File: src/rtl/bin2bcd_display_if.sv
// Bundle between the multiplier side and the BCD converter/display block.
// master drives data/load and observes the results; slave is the converter.
interface bin2bcd_display_if #(
    parameter int WIDTH  = 6,
    parameter int DIGITS = 2
);
    logic [WIDTH-1:0]    data;
    logic                load;
    logic                busy;
    logic                valid;
    logic [4*DIGITS-1:0] bcd;
    logic [DIGITS-1:0]   an;
    logic [6:0]          seg;

    modport master (output data, load, input busy, valid, bcd, an, seg);
    modport slave  (input data, load, output busy, valid, bcd, an, seg);
endinterface

File: src/rtl/bin2bcd_display.sv
// Captures a binary value on a load rising edge, converts it to packed BCD one bit
// per clock (double dabble), and scans it onto a multiplexed active-low 7-seg display.
module bin2bcd_display #(
    parameter int WIDTH       = 6,
    parameter int DIGITS      = 2,
    parameter int REFRESH_DIV = 50000
) (
    input  logic              clk,
    input  logic              init,
    bin2bcd_display_if.slave  bus
);
    localparam int CNT_W = $clog2(WIDTH + 1);
    localparam int REF_W = (REFRESH_DIV > 1) ? $clog2(REFRESH_DIV) : 1;
    localparam int IDX_W = (DIGITS > 1) ? $clog2(DIGITS) : 1;

    typedef enum logic [0:0] {IDLE, CONV} state_t;

    state_t              state_r;
    logic                load_q_r;
    logic [WIDTH-1:0]    bin_sr_r;
    logic [4*DIGITS-1:0] scratch_r;
    logic [CNT_W-1:0]    cnt_r;
    logic                busy_r;
    logic                valid_r;
    logic [4*DIGITS-1:0] bcd_r;
    logic [REF_W-1:0]    refresh_r;
    logic [IDX_W-1:0]    idx_r;
    logic [DIGITS-1:0]   an_r;
    logic [6:0]          seg_r;

    logic                start_s;
    logic [4*DIGITS-1:0] adj_s;
    logic [4*DIGITS-1:0] scratch_nxt_s;
    logic [WIDTH-1:0]    bin_nxt_s;
    logic [3:0]          digit_s;
    logic                upper_nz_s;
    logic [DIGITS-1:0]   an_nxt_s;
    logic [6:0]          seg_nxt_s;

    // Each digit >= 5 gets +3 independently; no carry crosses digit boundaries.
    function automatic logic [4*DIGITS-1:0] add3(input logic [4*DIGITS-1:0] v);
        logic [4*DIGITS-1:0] r;
        r = v;
        for (int d = 0; d < DIGITS; d++) begin
            r[4*d +: 4] = (v[4*d +: 4] >= 4'd5) ? (v[4*d +: 4] + 4'd3) : v[4*d +: 4];
        end
        return r;
    endfunction

    function automatic logic [6:0] seg_decode(input logic [3:0] d);
        logic [6:0] s;
        case (d)
            4'd0:    s = 7'h40;
            4'd1:    s = 7'h79;
            4'd2:    s = 7'h24;
            4'd3:    s = 7'h30;
            4'd4:    s = 7'h19;
            4'd5:    s = 7'h12;
            4'd6:    s = 7'h02;
            4'd7:    s = 7'h78;
            4'd8:    s = 7'h00;
            4'd9:    s = 7'h10;
            default: s = 7'h7F;
        endcase
        return s;
    endfunction

    assign start_s = bus.load & ~load_q_r & (state_r == IDLE);

    // One double-dabble step: adjust, then shift {scratch, bin_sr} left by one.
    always_comb begin
        adj_s         = add3(scratch_r);
        scratch_nxt_s = {adj_s[4*DIGITS-2:0], bin_sr_r[WIDTH-1]};
        bin_nxt_s     = bin_sr_r << 1;
    end

    // Conversion FSM with load edge detection and registered status/result.
    always_ff @(posedge clk) begin
        if (init) begin
            state_r   <= IDLE;
            load_q_r  <= 1'b0;
            bin_sr_r  <= '0;
            scratch_r <= '0;
            cnt_r     <= '0;
            busy_r    <= 1'b0;
            valid_r   <= 1'b0;
            bcd_r     <= '0;
        end else begin
            load_q_r <= bus.load;
            case (state_r)
                IDLE: begin
                    if (start_s) begin
                        bin_sr_r  <= bus.data;
                        scratch_r <= '0;
                        cnt_r     <= CNT_W'(WIDTH);
                        valid_r   <= 1'b0;
                        busy_r    <= 1'b1;
                        state_r   <= CONV;
                    end
                end
                CONV: begin
                    scratch_r <= scratch_nxt_s;
                    bin_sr_r  <= bin_nxt_s;
                    cnt_r     <= cnt_r - CNT_W'(1);
                    if (cnt_r == CNT_W'(1)) begin
                        bcd_r   <= scratch_nxt_s;
                        valid_r <= 1'b1;
                        busy_r  <= 1'b0;
                        state_r <= IDLE;
                    end
                end
                default: state_r <= IDLE;
            endcase
        end
    end

    // Select the scanned digit and apply leading-zero blanking (digit 0 always shown).
    always_comb begin
        an_nxt_s   = '1;
        seg_nxt_s  = 7'h7F;
        digit_s    = 4'd0;
        upper_nz_s = 1'b0;
        for (int d = 0; d < DIGITS; d++) begin
            digit_s    = (IDX_W'(d) == idx_r) ? bcd_r[4*d +: 4] : digit_s;
            upper_nz_s = upper_nz_s | ((d >= int'(idx_r)) && (bcd_r[4*d +: 4] != 4'd0));
        end
        if (!valid_r) begin
            an_nxt_s  = '1;
            seg_nxt_s = 7'h7F;
        end else if ((idx_r != '0) && !upper_nz_s) begin
            an_nxt_s  = '1;
            seg_nxt_s = 7'h7F;
        end else begin
            an_nxt_s  = ~(DIGITS'(1) << idx_r);
            seg_nxt_s = seg_decode(digit_s);
        end
    end

    // Refresh timer, digit scan index and registered display drive.
    always_ff @(posedge clk) begin
        if (init) begin
            refresh_r <= '0;
            idx_r     <= '0;
            an_r      <= '1;
            seg_r     <= 7'h7F;
        end else begin
            an_r  <= an_nxt_s;
            seg_r <= seg_nxt_s;
            if (refresh_r == REF_W'(REFRESH_DIV - 1)) begin
                refresh_r <= '0;
                idx_r     <= (idx_r == IDX_W'(DIGITS - 1)) ? '0 : (idx_r + IDX_W'(1));
            end else begin
                refresh_r <= refresh_r + REF_W'(1);
            end
        end
    end

    assign bus.busy  = busy_r;
    assign bus.valid = valid_r;
    assign bus.bcd   = bcd_r;
    assign bus.an    = an_r;
    assign bus.seg   = seg_r;
endmodule

File: src/flat_wrapper.sv
// flat-port wrapper written by rule: the top's interface ports become plain ports
module bin2bcd_display_flat 
#(
    parameter int WIDTH       = 6,
    parameter int DIGITS      = 2,
    parameter int REFRESH_DIV = 50000
)
  (clk, init, bus_data, bus_load, bus_busy, bus_valid, bus_bcd, bus_an, bus_seg);
  bin2bcd_display_if #(.WIDTH(WIDTH), .DIGITS(DIGITS)) bus_i ();
  input  logic clk;
  input  logic init;
  input wire logic [$bits(bus_i.data)-1:0] bus_data;
  input wire logic [$bits(bus_i.load)-1:0] bus_load;
  output wire logic [$bits(bus_i.busy)-1:0] bus_busy;
  output wire logic [$bits(bus_i.valid)-1:0] bus_valid;
  output wire logic [$bits(bus_i.bcd)-1:0] bus_bcd;
  output wire logic [$bits(bus_i.an)-1:0] bus_an;
  output wire logic [$bits(bus_i.seg)-1:0] bus_seg;
  assign bus_i.data = bus_data;
  assign bus_i.load = bus_load;
  assign bus_busy = bus_i.busy;
  assign bus_valid = bus_i.valid;
  assign bus_bcd = bus_i.bcd;
  assign bus_an = bus_i.an;
  assign bus_seg = bus_i.seg;
  bin2bcd_display #(.WIDTH(WIDTH), .DIGITS(DIGITS), .REFRESH_DIV(REFRESH_DIV)) u_core (.clk(clk), .init(init), .bus(bus_i));
endmodule
File: config.mk
export PLATFORM = asap7
export DESIGN_NAME = bin2bcd_display_flat
export DESIGN_NICKNAME = d
export VERILOG_FILES = /design/src/rtl/bin2bcd_display_if.sv /design/src/rtl/bin2bcd_display.sv /design/src/flat_wrapper.sv
export SDC_FILE = /design/constraint.sdc
export NUM_CORES = 1
export LEC_CHECK = 0
export BUFFER_PORTS_ARGS = -buffer_cell BUFx2_ASAP7_75t_R
export CELL_PAD_IN_SITES_DETAIL_PLACEMENT = 1
export CELL_PAD_IN_SITES_GLOBAL_PLACEMENT = 1
export CORE_MARGIN = 1
export CORE_UTILIZATION = 50
export CORNER = TC
export DETAILED_ROUTE_END_ITERATION = 7
export MAX_ROUTING_LAYER = M5
export PLACE_DENSITY_LB_ADDON = 0.05
export SYNTH_ARGS = -nofsm -noshare
export SYNTH_HDL_FRONTEND = slang
export SYNTH_SLANG_ARGS = --single-unit
File: constraint.sdc
# times in ps, capacitances in fF
create_clock -name clk -period 420 [get_ports clk]
set_input_delay 21 -clock clk [delete_from_list [all_inputs] [get_ports clk]]
set_output_delay 21 -clock clk [all_outputs]
set_load 1 [all_outputs]
File: asap7_excerpts/config.mk
# Some lines of asap7/config.mk
# The design's config.mk overrides what is set with ?=.
export DONT_USE_CELLS          = *x1p*_ASAP7* *xp*_ASAP7*
export DONT_USE_CELLS          += SDF* ICG*
export IO_PLACER_H             ?= M4
export IO_PLACER_V             ?= M5
export MIN_ROUTING_LAYER       ?= M2
export MIN_CLK_ROUTING_LAYER   ?= M4
export MAX_ROUTING_LAYER       ?= M7
File: asap7_excerpts/tech.lef
# Some lines of asap7/lef/asap7_tech_1x_201209.lef
LAYER M1
  TYPE ROUTING ;
  DIRECTION VERTICAL ;
  PITCH 0.036 ;
  WIDTH 0.018 ;
END M1
LAYER M2
  TYPE ROUTING ;
  DIRECTION HORIZONTAL ;
  WIDTH 0.018 ;
  PITCH 0.045 0.036 ;
END M2
LAYER M3
  TYPE ROUTING ;
  DIRECTION VERTICAL ;
  PITCH 0.036 ;
  WIDTH 0.018 ;
END M3
LAYER M4
  TYPE ROUTING ;
  DIRECTION HORIZONTAL ;
  PITCH 0.048 ;
  WIDTH 0.024 ;
END M4
LAYER M5
  TYPE ROUTING ;
  DIRECTION VERTICAL ;
  PITCH 0.048 ;
  WIDTH 0.024 ;
END M5
LAYER M6
  TYPE ROUTING ;
  DIRECTION HORIZONTAL ;
  PITCH 0.064 ;
  WIDTH 0.032 ;
END M6
LAYER M7
  TYPE ROUTING ;
  DIRECTION VERTICAL ;
  PITCH 0.064 ;
  WIDTH 0.032 ;
  TYPE ROUTING ;
  DIRECTION VERTICAL ;
END M7
# Some lines of asap7/lef/asap7sc7p5t_28_R_1x_220121a.lef
SITE asap7sc7p5t
  CLASS CORE ;
  SIZE 0.054 BY 0.270 ;
END asap7sc7p5t
File: asap7_excerpts/setRC.tcl
# Some lines of asap7/setRC.tcl
# Resistance in kohm and capacitance in fF, per um of wire. Final timing uses extracted values instead.
set_layer_rc -layer M2 -resistance 4.62311E-02 -capacitance 1.84542E-01
set_layer_rc -layer M3 -resistance 3.63251E-02 -capacitance 1.53955E-01
set_layer_rc -layer M4 -resistance 2.03083E-02 -capacitance 1.89434E-01
set_layer_rc -layer M5 -resistance 1.93005E-02 -capacitance 1.71593E-01
set_layer_rc -layer M6 -resistance 1.18619E-02 -capacitance 1.76146E-01
set_layer_rc -layer M7 -resistance 1.25311E-02 -capacitance 1.47030E-01
set_wire_rc -signal -resistance 3.23151E-02 -capacitance 1.73323E-01
set_wire_rc -clock -resistance 5.13971E-02 -capacitance 1.44549E-01
File: asap7_excerpts/cells.lib
/* Parts of the Liberty data used for synthesis and timing (excerpt, values as in the source).
   Cells: for some kinds of gate, the type with the most instances after synthesis (run 1). Some
   cells of the worst setup path after synthesis (run 1) are included. Some of that path's arcs have
   their delay table, with only the index points near the path's slews and loads. Where several
   tables fit an arc's edges, the slowest sets its delay; tables that set no delay on this path are
   left out. Units and nominal conditions, the same in each file, are given once. Everything else is
   left out. */
/* asap7/lib/NLDM/asap7sc7p5t_AO_RVT_TT_nldm_211120.lib.gz */
library (asap7sc7p5t_AO_RVT_TT_nldm_211120) {
  delay_model : table_lookup;
  capacitive_load_unit (1,ff);
  leakage_power_unit : "1pW";
  time_unit : "1ps";
  voltage_unit : "1V";
  nom_temperature : 25;
  nom_voltage : 0.7;
  operating_conditions (PVT_0P7V_25C) {
    process : 1;
    temperature : 25;
    voltage : 0.7;
  }
  cell (AO21x1_ASAP7_75t_R) {
    area : 0.08748;
    leakage_power () {
      value : 121.333;
    }
    pin (Y) {
      direction : output;
      function : "(A1 * A2) + (B)";
    }
    pin (A1) {
      direction : input;
      capacitance : 0.556025;
    }
    pin (A2) {
      direction : input;
      capacitance : 0.57002;
    }
    pin (B) {
      direction : input;
      capacitance : 0.570737;
    }
  }
}
/* asap7/lib/NLDM/asap7sc7p5t_INVBUF_RVT_TT_nldm_220122.lib.gz */
library (asap7sc7p5t_INVBUF_RVT_TT_nldm_211120) {
  cell (INVx1_ASAP7_75t_R) {
    area : 0.04374;
    leakage_power () {
      value : 51.1588;
    }
    pin (Y) {
      direction : output;
      function : "!A";
    }
    pin (A) {
      direction : input;
      capacitance : 0.619928;
    }
  }
}
/* asap7/lib/NLDM/asap7sc7p5t_SEQ_RVT_TT_nldm_220123.lib */
library (asap7sc7p5t_SEQ_RVT_TT_nldm_220123) {
  lu_table_template (delay_template_7x7) {
    variable_1 : input_net_transition;
    variable_2 : total_output_net_capacitance;
  }
  cell (DFFHQNx1_ASAP7_75t_R) {
    area : 0.2916;
    leakage_power () {
      value : 229.737;
    }
    pin (QN) {
      direction : output;
      function : "IQN";
      timing () {
        related_pin : "CLK";
        timing_sense : non_unate;
        timing_type : rising_edge;
        cell_fall (delay_template_7x7) {
          index_1 ("5, 10");
          index_2 ("2.88, 5.76");
          values ( \
            "58.9449, 71.3712", \
            "60.6831, 73.1098" \
          );
        }
      }
    }
    pin (CLK) {
      direction : input;
      capacitance : 0.474736;
    }
    pin (D) {
      direction : input;
      capacitance : 0.558822;
    }
    ff (IQN,IQNN) {
      clocked_on : "CLK";
      next_state : "!D";
    }
  }
}
/* asap7/lib/NLDM/asap7sc7p5t_SIMPLE_RVT_TT_nldm_211120.lib.gz */
library (asap7sc7p5t_SIMPLE_RVT_TT_nldm_211120) {
  lu_table_template (delay_template_7x7_x1) {
    variable_1 : input_net_transition;
    variable_2 : total_output_net_capacitance;
  }
  cell (AND2x4_ASAP7_75t_R) {
    area : 0.1458;
    pin (Y) {
      direction : output;
      function : "(A * B)";
      timing () {
        related_pin : "B";
        timing_sense : positive_unate;
        timing_type : combinational;
        cell_rise (delay_template_7x7_x1) {
          index_1 ("5, 10, 20");
          index_2 ("2.88, 5.76, 11.52");
          values ( \
            "18.6756, 22.2682, 28.5449", \
            "20.1789, 23.7591, 30.0405", \
            "23.3771, 26.9482, 33.2286" \
          );
        }
      }
    }
    pin (A) {
      direction : input;
      capacitance : 1.02282;
    }
    pin (B) {
      direction : input;
      capacitance : 0.986417;
    }
  }
  cell (NAND2x1_ASAP7_75t_R) {
    area : 0.08748;
    leakage_power () {
      value : 91.2355;
    }
    pin (Y) {
      direction : output;
      function : "(!A) + (!B)";
    }
    pin (A) {
      direction : input;
      capacitance : 0.990183;
    }
    pin (B) {
      direction : input;
      capacitance : 0.990331;
    }
  }
  cell (OR4x1_ASAP7_75t_R) {
    area : 0.10206;
    pin (Y) {
      direction : output;
      function : "(A) + (B) + (C) + (D)";
      timing () {
        related_pin : "C";
        timing_sense : positive_unate;
        timing_type : combinational;
        cell_fall (delay_template_7x7_x1) {
          index_1 ("20, 40, 80");
          index_2 ("2.88, 5.76, 11.52");
          values ( \
            "49.7185, 60.7637, 80.4681", \
            "53.553, 64.5761, 84.3151", \
            "59.9944, 71.2785, 91.1183" \
          );
        }
      }
    }
    pin (A) {
      direction : input;
      capacitance : 0.596175;
    }
    pin (B) {
      direction : input;
      capacitance : 0.551855;
    }
    pin (C) {
      direction : input;
      capacitance : 0.547777;
    }
    pin (D) {
      direction : input;
      capacitance : 0.567232;
    }
  }
  cell (OR5x1_ASAP7_75t_R) {
    area : 0.11664;
    pin (Y) {
      direction : output;
      function : "(A) + (B) + (C) + (D) + (E)";
      timing () {
        related_pin : "A";
        timing_sense : positive_unate;
        timing_type : combinational;
        cell_fall (delay_template_7x7_x1) {
          index_1 ("40, 80");
          index_2 ("1.44, 2.88, 5.76");
          values ( \
            "49.4377, 56.6735, 68.7139", \
            "58.7202, 66.1094, 78.1715" \
          );
        }
      }
      timing () {
        related_pin : "E";
        timing_sense : positive_unate;
        timing_type : combinational;
        cell_fall (delay_template_7x7_x1) {
          index_1 ("10, 20, 40");
          index_2 ("1.44, 2.88");
          values ( \
            "51.051, 58.3369", \
            "52.9409, 60.2208", \
            "56.1852, 63.4548" \
          );
        }
      }
    }
    pin (A) {
      direction : input;
      capacitance : 0.516661;
    }
    pin (B) {
      direction : input;
      capacitance : 0.469667;
    }
    pin (C) {
      direction : input;
      capacitance : 0.468006;
    }
    pin (D) {
      direction : input;
      capacitance : 0.468636;
    }
    pin (E) {
      direction : input;
      capacitance : 0.505944;
    }
  }
  cell (XNOR2x1_ASAP7_75t_R) {
    area : 0.17496;
    pin (Y) {
      direction : output;
      function : "(A * B) + (!A * !B)";
      timing () {
        related_pin : "B";
        timing_sense : negative_unate;
        timing_type : combinational;
        when : "!A";
        cell_rise (delay_template_7x7_x1) {
          index_1 ("10, 20, 40");
          index_2 ("0.72, 1.44");
          values ( \
            "11.5028, 14.4283", \
            "13.9732, 17.0987", \
            "17.5456, 21.2578" \
          );
        }
      }
    }
    pin (A) {
      direction : input;
      capacitance : 1.51956;
    }
    pin (B) {
      direction : input;
      capacitance : 1.51635;
    }
  }
}
======== Use of the excerpt's cells after synthesis (run 1) ========
instances and area
  cell                           number  area of all instances (µm²)
  DFFHQNx1                       55      16.038
  INVx1                          37      1.618
  NAND2x1                        32      2.799
  AO21x1                         17      1.487
  OR4x1                          6       0.612
  OR5x1                          2       0.233
  XNOR2x1                        1       0.175
  AND2x4                         1       0.146
  types not in the excerpt (19)  135     13.909
  total                          286     37.019

======== Worst setup path after synthesis (run 1), arc by arc ========
Ideal clock, no wire load.
launch
  path kind ............................... register -> register
  launch clock arrival .................... 0.0 ps
arcs
  cell      arc        edges         slew at the input (ps)  fanout  load capacitance (fF)  arc delay (ps)
  DFFHQNx1  CLK to QN  rise to fall  0.0                     6       4.19                   62.8
  OR5x1     A to Y     fall to fall  43.2                    5       3.15                   58.6
  OR4x1     C to Y     fall to fall  33.4                    6       3.68                   55.3
  OR5x1     E to Y     fall to fall  34.0                    2       2.06                   58.3
  XNOR2x1   B to Y     fall to rise  26.0                    1       0.99                   16.3
  AND2x4    B to Y     rise to rise  19.2                    1       0.56                   20.2
end of the path
  arrival ................................. 271.6 ps
  data required time ...................... 405.0 ps
  slack ................................... 133.4 ps

==> impl_metrics.json, run 1 <==
{
  "clock_path_buffers": 2,
  "via_count": 2461,
  "wirelength_microns": 629,
  "grt_usage": 0.0933,
  "die_x_microns": 10.6,
  "arrival_ps": 355,
  "status": "complete, no violations",
  "relSlewSlack": 0.633,
  "cap_viol_max_count": 0,
  "drt_first_pass_iters": 2,
  "worstSetupStartpointType": "register",
  "ys_top_cells_by_area": "DFFHQNx1 43%, NAND2x1 7.6%, OA211x2 4.7%",
  "syn-mean-instance-area_sq_um": 0.129,
  "yosysSeqAreaShare": 0.433,
  "wl_m2_microns": 265,
  "route.detailed.drc": 0,
  "skew_ps": 6.39,
  "grt_pass1_vias": 2414,
  "wl_m4_microns": 43,
  "core.rowCount": 31,
  "cp_max_fo": 6,
  "die_y_microns": 10.6,
  "grt-ovfl-total": 0,
  "path_clk_slew_ps": 48,
  "hp-class": "input port to register",
  "synth_top_cell_area_share": 0.433,
  "clock_latency_ps": 58,
  "p_leak_nw": 37.7,
  "drtIter0Drc": 107,
  "cpMostUsedCell": "OR5x1",
  "hpwlAfterDp_microns": 453,
  "vdd_ir_drop_max_mv": 1.74,
  "grt_max_degree": 20,
  "syn2layout_area_growth_pct": 11.8,
  "yosysWarnings": 1,
  "ys_ff_latch": 55,
  "fin_setup_tns_ps": 0,
  "m3_length_microns": 311,
  "root_buffer": "BUFx2",
  "nNetsFinal": 327,
  "slew_violations": 0,
  "crit_type": "register to register",
  "crit_path_end_kind": "register",
  "post-route-period-util": 0.736,
  "synth_cell_types": 27,
  "antenna_cells": 0,
  "fin_hold_ws_ps": 7.83,
  "htreeDepth": 2,
  "place_congestion": 0.563,
  "drt-vias-per-instance": 6.46,
  "layout_common_cells": "55 x DFFHQNx1, 42 x BUFx2, 37 x INVx1",
  "cp_slowest_cell": "DFFHQNx1",
  "io_pins": 28,
  "crit_chain": "OR5x1, OR4x1, OR5x1, XNOR2x1, AND2x4",
  "routedWlPerCell_microns": 1.65,
  "worst_pin_slew_ps": 118,
  "synth_area_sq_um": 37.0,
  "tritoncts": "built",
  "layout_commonest_cell": "DFFHQNx1",
  "cts.sinks": 55,
  "finalSetupViolCount": 0,
  "period_minus_slack_ps": 309,
  "grt_pass1_wl_microns": 1060,
  "initial_core_util": 0.518,
  "rsz0062_at_grt": "false",
  "critPathBufInv": 0,
  "yosysTopAreaCell": "DFFHQNx1",
  "cp.required_ps": 466,
  "fp.coreArea_sq_um": 71.4,
  "power_per_cell_area_nw_per_um2": 6430,
  "syn_inst": 286,
  "hold_viol": 0,
  "drive_above_1_share": 0.329,
  "cpPeakStageDelay_ps": 76,
  "fmax_ghz": 3.24,
  "numCtsBuffers": 5,
  "die-area_sq_um": 112,
  "ant_nets": 0,
  "portBuffers": 27,
  "critical_path.top_delay_family": "simple AND/OR/NAND/NOR gates",
  "ff2ff_setup_slack_ps": 111,
  "synth_nets": 295
}
-- per-layer routing --
layer | track usage | vias up | part of all wire
M1 | - | 1027 | -
M2 | 0.154 | 1357 | 0.42
M3 | 0.152 | 68 | 0.49
M4 | 0.0247 | 9 | 0.068
M5 | 0.0151 | 0 | 0.014
M6 | - | 0 | 0
M7 | - | - | 0
-- worst register-to-register path: stages, from the launching register on --
cell,delay [ps]
DFFHQNx1,76
OR5x1,64
OR4x1,59
OR5x1,60
XNOR2x1,17
AND2x4,21
-- stage by stage --
stage | worst slack, ps | instance area, sq um | instances | total power (W) | utilization
3_5_place_dp | 119 | 40.1 | 365 | 0.000199 | 0.561
3_3_place_gp | 122 | 40.1 | 365 | 0.000198 | 0.561
5_1_grt | 104 | 41.4 | 381 | 0.000274 | 0.579
6_report | 111 | 41.4 | 381 | 0.000266 | 0.579
4_1_cts | 114 | 41.3 | 380 | 0.000268 | 0.578
2_1_floorplan | 133 | 37.0 | 286 | 0.000194 | -
-- synthesized netlist by cell type --
| master | count |
|---|---|
| NAND3x1 | 1 |
| XOR2x2 | 3 |
| BUFx2 | 11 |
| NOR2x1 | 12 |
| AND2x2 | 16 |
| DFFHQNx1 | 55 |
| AO221x1 | 3 |
| AO32x1 | 1 |
| OR2x2 | 7 |
| OA211x2 | 15 |
| OR5x1 | 2 |
| INVx1 | 37 |
| AND3x1 | 16 |
| AND2x4 | 1 |
| AOI211x1 | 6 |
| NAND2x1 | 32 |
| OA22x2 | 2 |
| OR3x1 | 14 |
| XNOR2x2 | 3 |
| OA21x2 | 14 |
| AOI21x1 | 4 |
| XNOR2x1 | 1 |
| AND4x1 | 4 |
| OAI21x1 | 2 |
| AND5x1 | 1 |
| AO21x1 | 17 |
| OR4x1 | 6 |
-- where the power goes --
group	internal (W)	switching [W]	total (W)
Clock	0.0000268	0.0000462	0.0000731
Combinational	0.0000143	0.0000141	0.0000285
Sequential	0.000160	0.00000481	0.000164
-- registers in the layout, summed over array words and instances (netlist names), 2 cells and up --
name / count
u_core.bin_sr_r: 6
u_core.bus.an: 2
u_core.bus.bcd: 8
u_core.bus.seg: 7
u_core.cnt_r: 3
u_core.refresh_r: 16
u_core.scratch_r: 8
-- path summary, 6_finish.rpt --
kind                                             end           startpoint  cells past startpoint
worst min register to register    u_core.bin_sr_r[4]   u_core.bin_sr_r[3]                      1
worst max register to register  u_core.refresh_r[15]  u_core.refresh_r[1]                      5
worst min-delay path              u_core.bin_sr_r[0]          bus_data[0]                      4
worst max-delay path            u_core.refresh_r[15]  u_core.refresh_r[1]                      5
-- logic make-up (layout without fill, tap and decap cells) --
kind of cell	Yosys count	count (layout)	share of synthesized area
AND/OR/NAND/NOR	112	112	0.275
AO/OA/AOI/OAI	64	64	0.196
flip-flops	55	55	0.433
buffers and inverters	48	81	0.0654
XOR/XNOR	7	7	0.0307
-- final cells by class --
type	instances	area (sq um)
flip-flops and latches	55	16.0
fillers	537	30.0
well taps	62	1.81
clock buffers	8	0.714
repair buffers	36	2.64
inverters	37	1.62
multi-input cells	183	18.6
-- timing repair --
action                                 4_1_cts  5_1_grt
hold buffers                                 7        1
setup buffers                                0        0
endpoints found under the hold margin        6        1
resized for setup                            0        0
Note: power is estimated with default switching activity, not from simulation.
==> run 2, diff against run 1 <==
Settings changed: ABC_AREA set to 1, CORE_UTILIZATION 50 to 43.
Clock period 420 ps to 272 ps, I/O delays scaled along.
==> impl_metrics.json, run 2 <==
{
  "ys_top_cells_by_area": "DFFHQNx1 38%, NAND2x1 9.1%, NOR2x1 7.6%",
  "period_minus_slack_ps": 233,
  "vdd_ir_drop_max_mv": 2.96,
  "yosysTopAreaCell": "DFFHQNx1",
  "via_count": 2645,
  "cp.required_ps": 316,
  "cts_setup_buffers": 0,
  "power_per_cell_area_nw_per_um2": 8270,
  "cp_max_fo": 9,
  "yosysMostFrequentCell": "DFFHQNx1",
  "portBuffers": 27,
  "relSlewSlack": 0.743,
  "core.rowCount": 36,
  "arrival_ps": 276,
  "drt-vias-per-instance": 5.69,
  "root_buffer": "BUFx2",
  "yosysWarnings": 1,
  "grt-ovfl-total": 0,
  "post-route-period-util": 0.855,
  "synth_top_cell_area_share": 0.377,
  "worstSetupStartpointType": "register",
  "dp_slack_ps": 43.2,
  "synth_flop_cell": "DFFHQNx1",
  "ys_async_sr_fraction": 0,
  "ant_nets": 0,
  "drive_above_1_share": 0.295,
  "syn-mean-instance-area_sq_um": 0.124,
  "fp.coreArea_sq_um": 96.1,
  "die_x_microns": 11.9,
  "power.total_w": 0.000399,
  "largest_register_ffs": 16,
  "skew_ps": 5.57,
  "slew_violations": 0,
  "drt_first_pass_iters": 3,
  "grt_pass1_wl_microns": 1180,
  "crit_type": "register to register",
  "synth_nets": 351,
  "die_y_microns": 11.9,
  "worst_slack_ps": 39.4,
  "hp-class": "input port to register",
  "layout_common_cells": "55 x DFFHQNx1, 54 x INVx1, 50 x BUFx2",
  "crit_path_end_kind": "register",
  "syn_inst": 342,
  "fin_util": 0.503,
  "clock_latency_ps": 60,
  "ys_ff_latch": 55,
  "largest-register": "u_core.refresh_r",
  "io_pins": 28,
  "synth_cell_types": 30,
  "initial_core_util": 0.442,
  "fin_setup_tns_ps": 0,
  "antenna_cells": 0,
  "synth_common_cells": "55 x DFFHQNx1, 54 x INVx1, 44 x NAND2x1",
  "p_leak_nw": 44.0,
  "finalSetupViolCount": 0,
  "place_congestion": 0.528,
  "grt_pass1_vias": 2727,
  "drtIter0Drc": 32,
  "worst_pin_slew_ps": 82.3,
  "yosysSeqAreaShare": 0.377,
  "routedWlPerCell_microns": 1.51,
  "hpwlAfterDp_microns": 561,
  "grt_max_degree": 16,
  "cts.sinks": 55,
  "die-area_sq_um": 143,
  "wirelength_microns": 704,
  "synth_area_sq_um": 42.5,
  "grt_usage": 0.0840,
  "path_clk_slew_ps": 47,
  "htreeDepth": 2,
  "ff2ff_setup_slack_ps": 39,
  "cap_viol_max_count": 0,
  "hold_viol": 0,
  "route.detailed.drc": 0,
  "tritoncts": "built",
  "layout_commonest_cell": "DFFHQNx1",
  "clock_path_buffers": 2,
  "numCtsBuffers": 5,
  "syn2layout_area_growth_pct": 13.6,
  "rsz0062_at_grt": "false",
  "nNetsFinal": 401,
  "status": "complete, no violations",
  "fmax_ghz": 4.30
}
## run 2: changes by cell type after synthesis, sizes merged, moves of 6 or more
cell and change:
NAND2 +18, OAI21 +17, NAND3 +6, INV +22, AOI21 +15, OR3 -11, NOR2 +29, OA211 -15
AOI211 -6, AND3 -7, AO22 +6
## run 2: through the flow
stage | instances | hold slack, ps | cell area, sq um
floorplan | 342 | 20.6 | 42.5
global placement | 440 | 40.9 | 46.4
detailed placement | 440 | 41.4 | 46.4
CTS | 462 | 0.548 | 48.1
global route | 465 | 0.940 | 48.3
finish | 465 | 4.97 | 48.3
## run 2: what timing repair did
action / in CTS / in global routing
hold buffers: 14 / 3
gates resized for setup: 0 / 0
hold endpoints to repair: 22 / 3
## run 2: area by class of cell
type / instances / area, sq um
Clock buffer: 8 / 0.671
Tap cell: 72 / 2.10
Inverter: 59 / 2.74
Sequential cell: 55 / 16.0
Timing Repair Buffer: 51 / 3.88
Fill cell: 702 / 47.8
Multi-Input combinational cell: 220 / 22.8
## run 2: power by group
group,leakage [nW],switching [W],internal [W]
logic,31.3,0.0000230,0.0000178
clock network,0.682,0.0000741,0.0000357
registers,12.1,0.00000418,0.000244
total,44.0,0.000101,0.000298
## run 2: path summary, 6_finish.rpt
kind / startpoint / endpoint / depth (start not counted)
worst max-delay path: u_core.refresh_r[0] / u_core.refresh_r[4] / 7
worst min-delay path: bus_data[2] / u_core.bin_sr_r[2] / 4
worst max register to register: u_core.refresh_r[0] / u_core.refresh_r[4] / 7
worst min register to register: u_core.bin_sr_r[5] / u_core.bus.bcd[0] / 1
## run 2: cell families (layout without fill, tap and decap cells)
group	after synthesis	in the layout	share of synthesized area
compound gates	71	71	0.186
buf+inv	67	118	0.0851
simple gates	140	140	0.317
xor+xnor	9	9	0.0340
flops	55	55	0.377
## run 2: worst max-delay path: stages, from the launching register on
cell      delay, ps
DFFHQNx1         75
NOR2x2           31
NAND2x2          24
INVx2             9
NAND2x1          13
OAI21x1          13
BUFx3            33
AOI21x1          18
## run 2: layer usage
metal / wire length, microns / vias up / global-route usage
M2: 298 / 1398 / 0.137
M7: 0 / - / -
M4: 27 / 22 / 0.0181
M1: - / 1170 / -
M6: 0 / 0 / -
M3: 353 / 55 / 0.137
M5: 24 / 0 / 0.0211
==> run 3, diff against run 2 <==
Settings changed: MAX_ROUTING_LAYER M5 to not set.
==> impl_metrics.json, run 3 (synthesized netlist as in run 2, its figures left out) <==
{
  "slew_violations": 0,
  "hp-start": "bus_data[3]",
  "cp.required_ps": 314,
  "htreeDepth": 2,
  "fin_util": 0.502,
  "p_leak_nw": 44.1,
  "grt_usage": 0.0653,
  "wl_m4_microns": 29,
  "dpl_cell_area_sq_um": 46.4,
  "power_per_cell_area_nw_per_um2": 8370,
  "cp_max_fo": 10,
  "worstSetupStartpointType": "register",
  "crit_path_end_kind": "register",
  "ff2ff_setup_slack_ps": 36,
  "die_y_microns": 11.9,
  "antenna_cells": 0,
  "arrival_ps": 278,
  "grt-ovfl-total": 0,
  "clock_path_buffers": 2,
  "p_sw_frac": 0.248,
  "switching_power_w": 0.000100,
  "drt-vias-per-instance": 5.77,
  "ant_nets": 0,
  "path_clk_slew_ps": 48,
  "hold_viol": 0,
  "post-route-period-util": 0.869,
  "worst_pin_slew_ps": 82.9,
  "hold-path-cell-count": 4,
  "die-area_sq_um": 143,
  "grt_pass1_wl_microns": 1190,
  "syn2layout_area_growth_pct": 13.5,
  "largest-register": "u_core.refresh_r",
  "initial_core_util": 0.442,
  "fillCellCount": 684,
  "place_congestion": 0.536,
  "r2r_cells": 7,
  "period_minus_slack_ps": 236,
  "seq_power_share": 0.616,
  "fin_setup_tns_ps": 0,
  "hp-class": "input port to register",
  "routedWlPerCell_microns": 1.52,
  "drt_first_pass_iters": 2,
  "skew_ps": 8.31,
  "cap_viol_max_count": 0,
  "wirelength_microns": 703,
  "p_int_w": 0.000303,
  "route.detailed.drc": 0,
  "via_count": 2677,
  "min_to": "u_core.bin_sr_r[3]",
  "vdd_ir_drop_max_mv": 2.59,
  "hpwlAfterDp_microns": 546,
  "drive_above_1_share": 0.293,
  "fp.coreArea_sq_um": 96.1,
  "cts.sinks": 55,
  "final_cells": 464,
  "clock_latency_ps": 60,
  "layout_common_cells": "55 x DFFHQNx1, 54 x INVx1, 50 x BUFx2",
  "wl_m2_microns": 289,
  "grt_pass1_vias": 2697,
  "maxUsedRoutingLayer": "M5",
  "status": "complete, no violations",
  "io_pins": 28,
  "tritoncts": "built",
  "relSlewSlack": 0.741,
  "drtIter0Drc": 22,
  "core.rowCount": 36,
  "finalSetupViolCount": 0,
  "r2r_start": "u_core.refresh_r[0]",
  "r2r-end": "u_core.refresh_r[4]",
  "largest_register_ffs": 16,
  "nNetsFinal": 400,
  "root_buffer": "BUFx2",
  "fmax_ghz": 4.23,
  "portBuffers": 27,
  "numCtsBuffers": 5,
  "place_inst": 440,
  "design_area_sq_um": 48.2,
  "crit_type": "register to register",
  "layout_commonest_cell": "DFFHQNx1",
  "die_x_microns": 11.9,
  "rsz0062_at_grt": "false",
  "comb_power_share": 0.101,
  "pwr-share-clk": 0.283,
  "m3_length_microns": 361,
  "grt_max_degree": 16
}
==> run 3: changes by cell type in the layout (fill, tap and decap cells not counted) <==
cell and delta:
BUFx10 +1, BUFx4f -2
==> run 3: critical path, stage by stage (launching register included) <==
cell	delay, ps
DFFHQNx1	75
NOR2x2	31
NAND2x2	24
INVx2	9
NAND2x1	13
OAI21x1	12
BUFx3	35
AOI21x1	19
==> run 3: cell type report <==
| cell class | count | area (sq um) | share of cell area |
|---|---|---|---|
| clock buffer | 8 | 0.714 | 0.0148 |
| inverter | 59 | 2.74 | 0.0568 |
| multi-input combinational | 220 | 22.8 | 0.474 |
| sequential | 55 | 16.0 | 0.332 |
| tap | 72 | 2.10 | 0.0435 |
| timing repair buffer | 50 | 3.81 | 0.0789 |
==> run 3: layer usage <==
layer,up-vias,global-route usage
M7,-,0
M6,0,0
M5,0,0.0191
M4,24,0.0198
M3,63,0.139
M2,1422,0.139
M1,1168,-
==> run 3: power by group through the flow <==
| stage | sequential, W | clock (W) | combinational, W |
|---|---|---|---|
| detailed placement | 0.000260 | 0 | 0.0000371 |
| finish | 0.000248 | 0.000114 | 0.0000408 |
| global route | 0.000249 | 0.000124 | 0.0000435 |
| global placement | 0.000260 | 0 | 0.0000369 |
| floorplan | 0.000259 | 0 | 0.0000300 |
| CTS | 0.000249 | 0.000118 | 0.0000404 |
==> run 3: worst max path at each step <==
stage	start	end	depth (start not counted)	slack, ps
4_1_cts	u_core.refresh_r[0]	u_core.refresh_r[10]	7	35
5_1_grt	u_core.state_r	u_core.bin_sr_r[2]	6	26
6_report	u_core.refresh_r[0]	u_core.refresh_r[4]	7	36
3_5_place_dp	u_core.refresh_r[0]	u_core.refresh_r[10]	7	41
3_3_place_gp	u_core.refresh_r[0]	u_core.refresh_r[10]	7	45
2_1_floorplan	u_core.refresh_r[0]	u_core.refresh_r[10]	7	42
==> run 3: repair_timing <==
item,CTS,global route
hold buffers,13,3
resized for setup,0,0
setup buffers,0,0
hold endpoints to repair,20,3
==> run 3: metrics by stage <==
stage	setup slack, ps	hold slack (ps)	total power (W)
finish	35.7	3.49	0.000404
global placement	45.2	40.9	0.000297
CTS	35.2	0.662	0.000407
detailed placement	40.8	41.2	0.000297
global route	25.6	0.141	0.000416
floorplan	42.5	20.6	0.000289
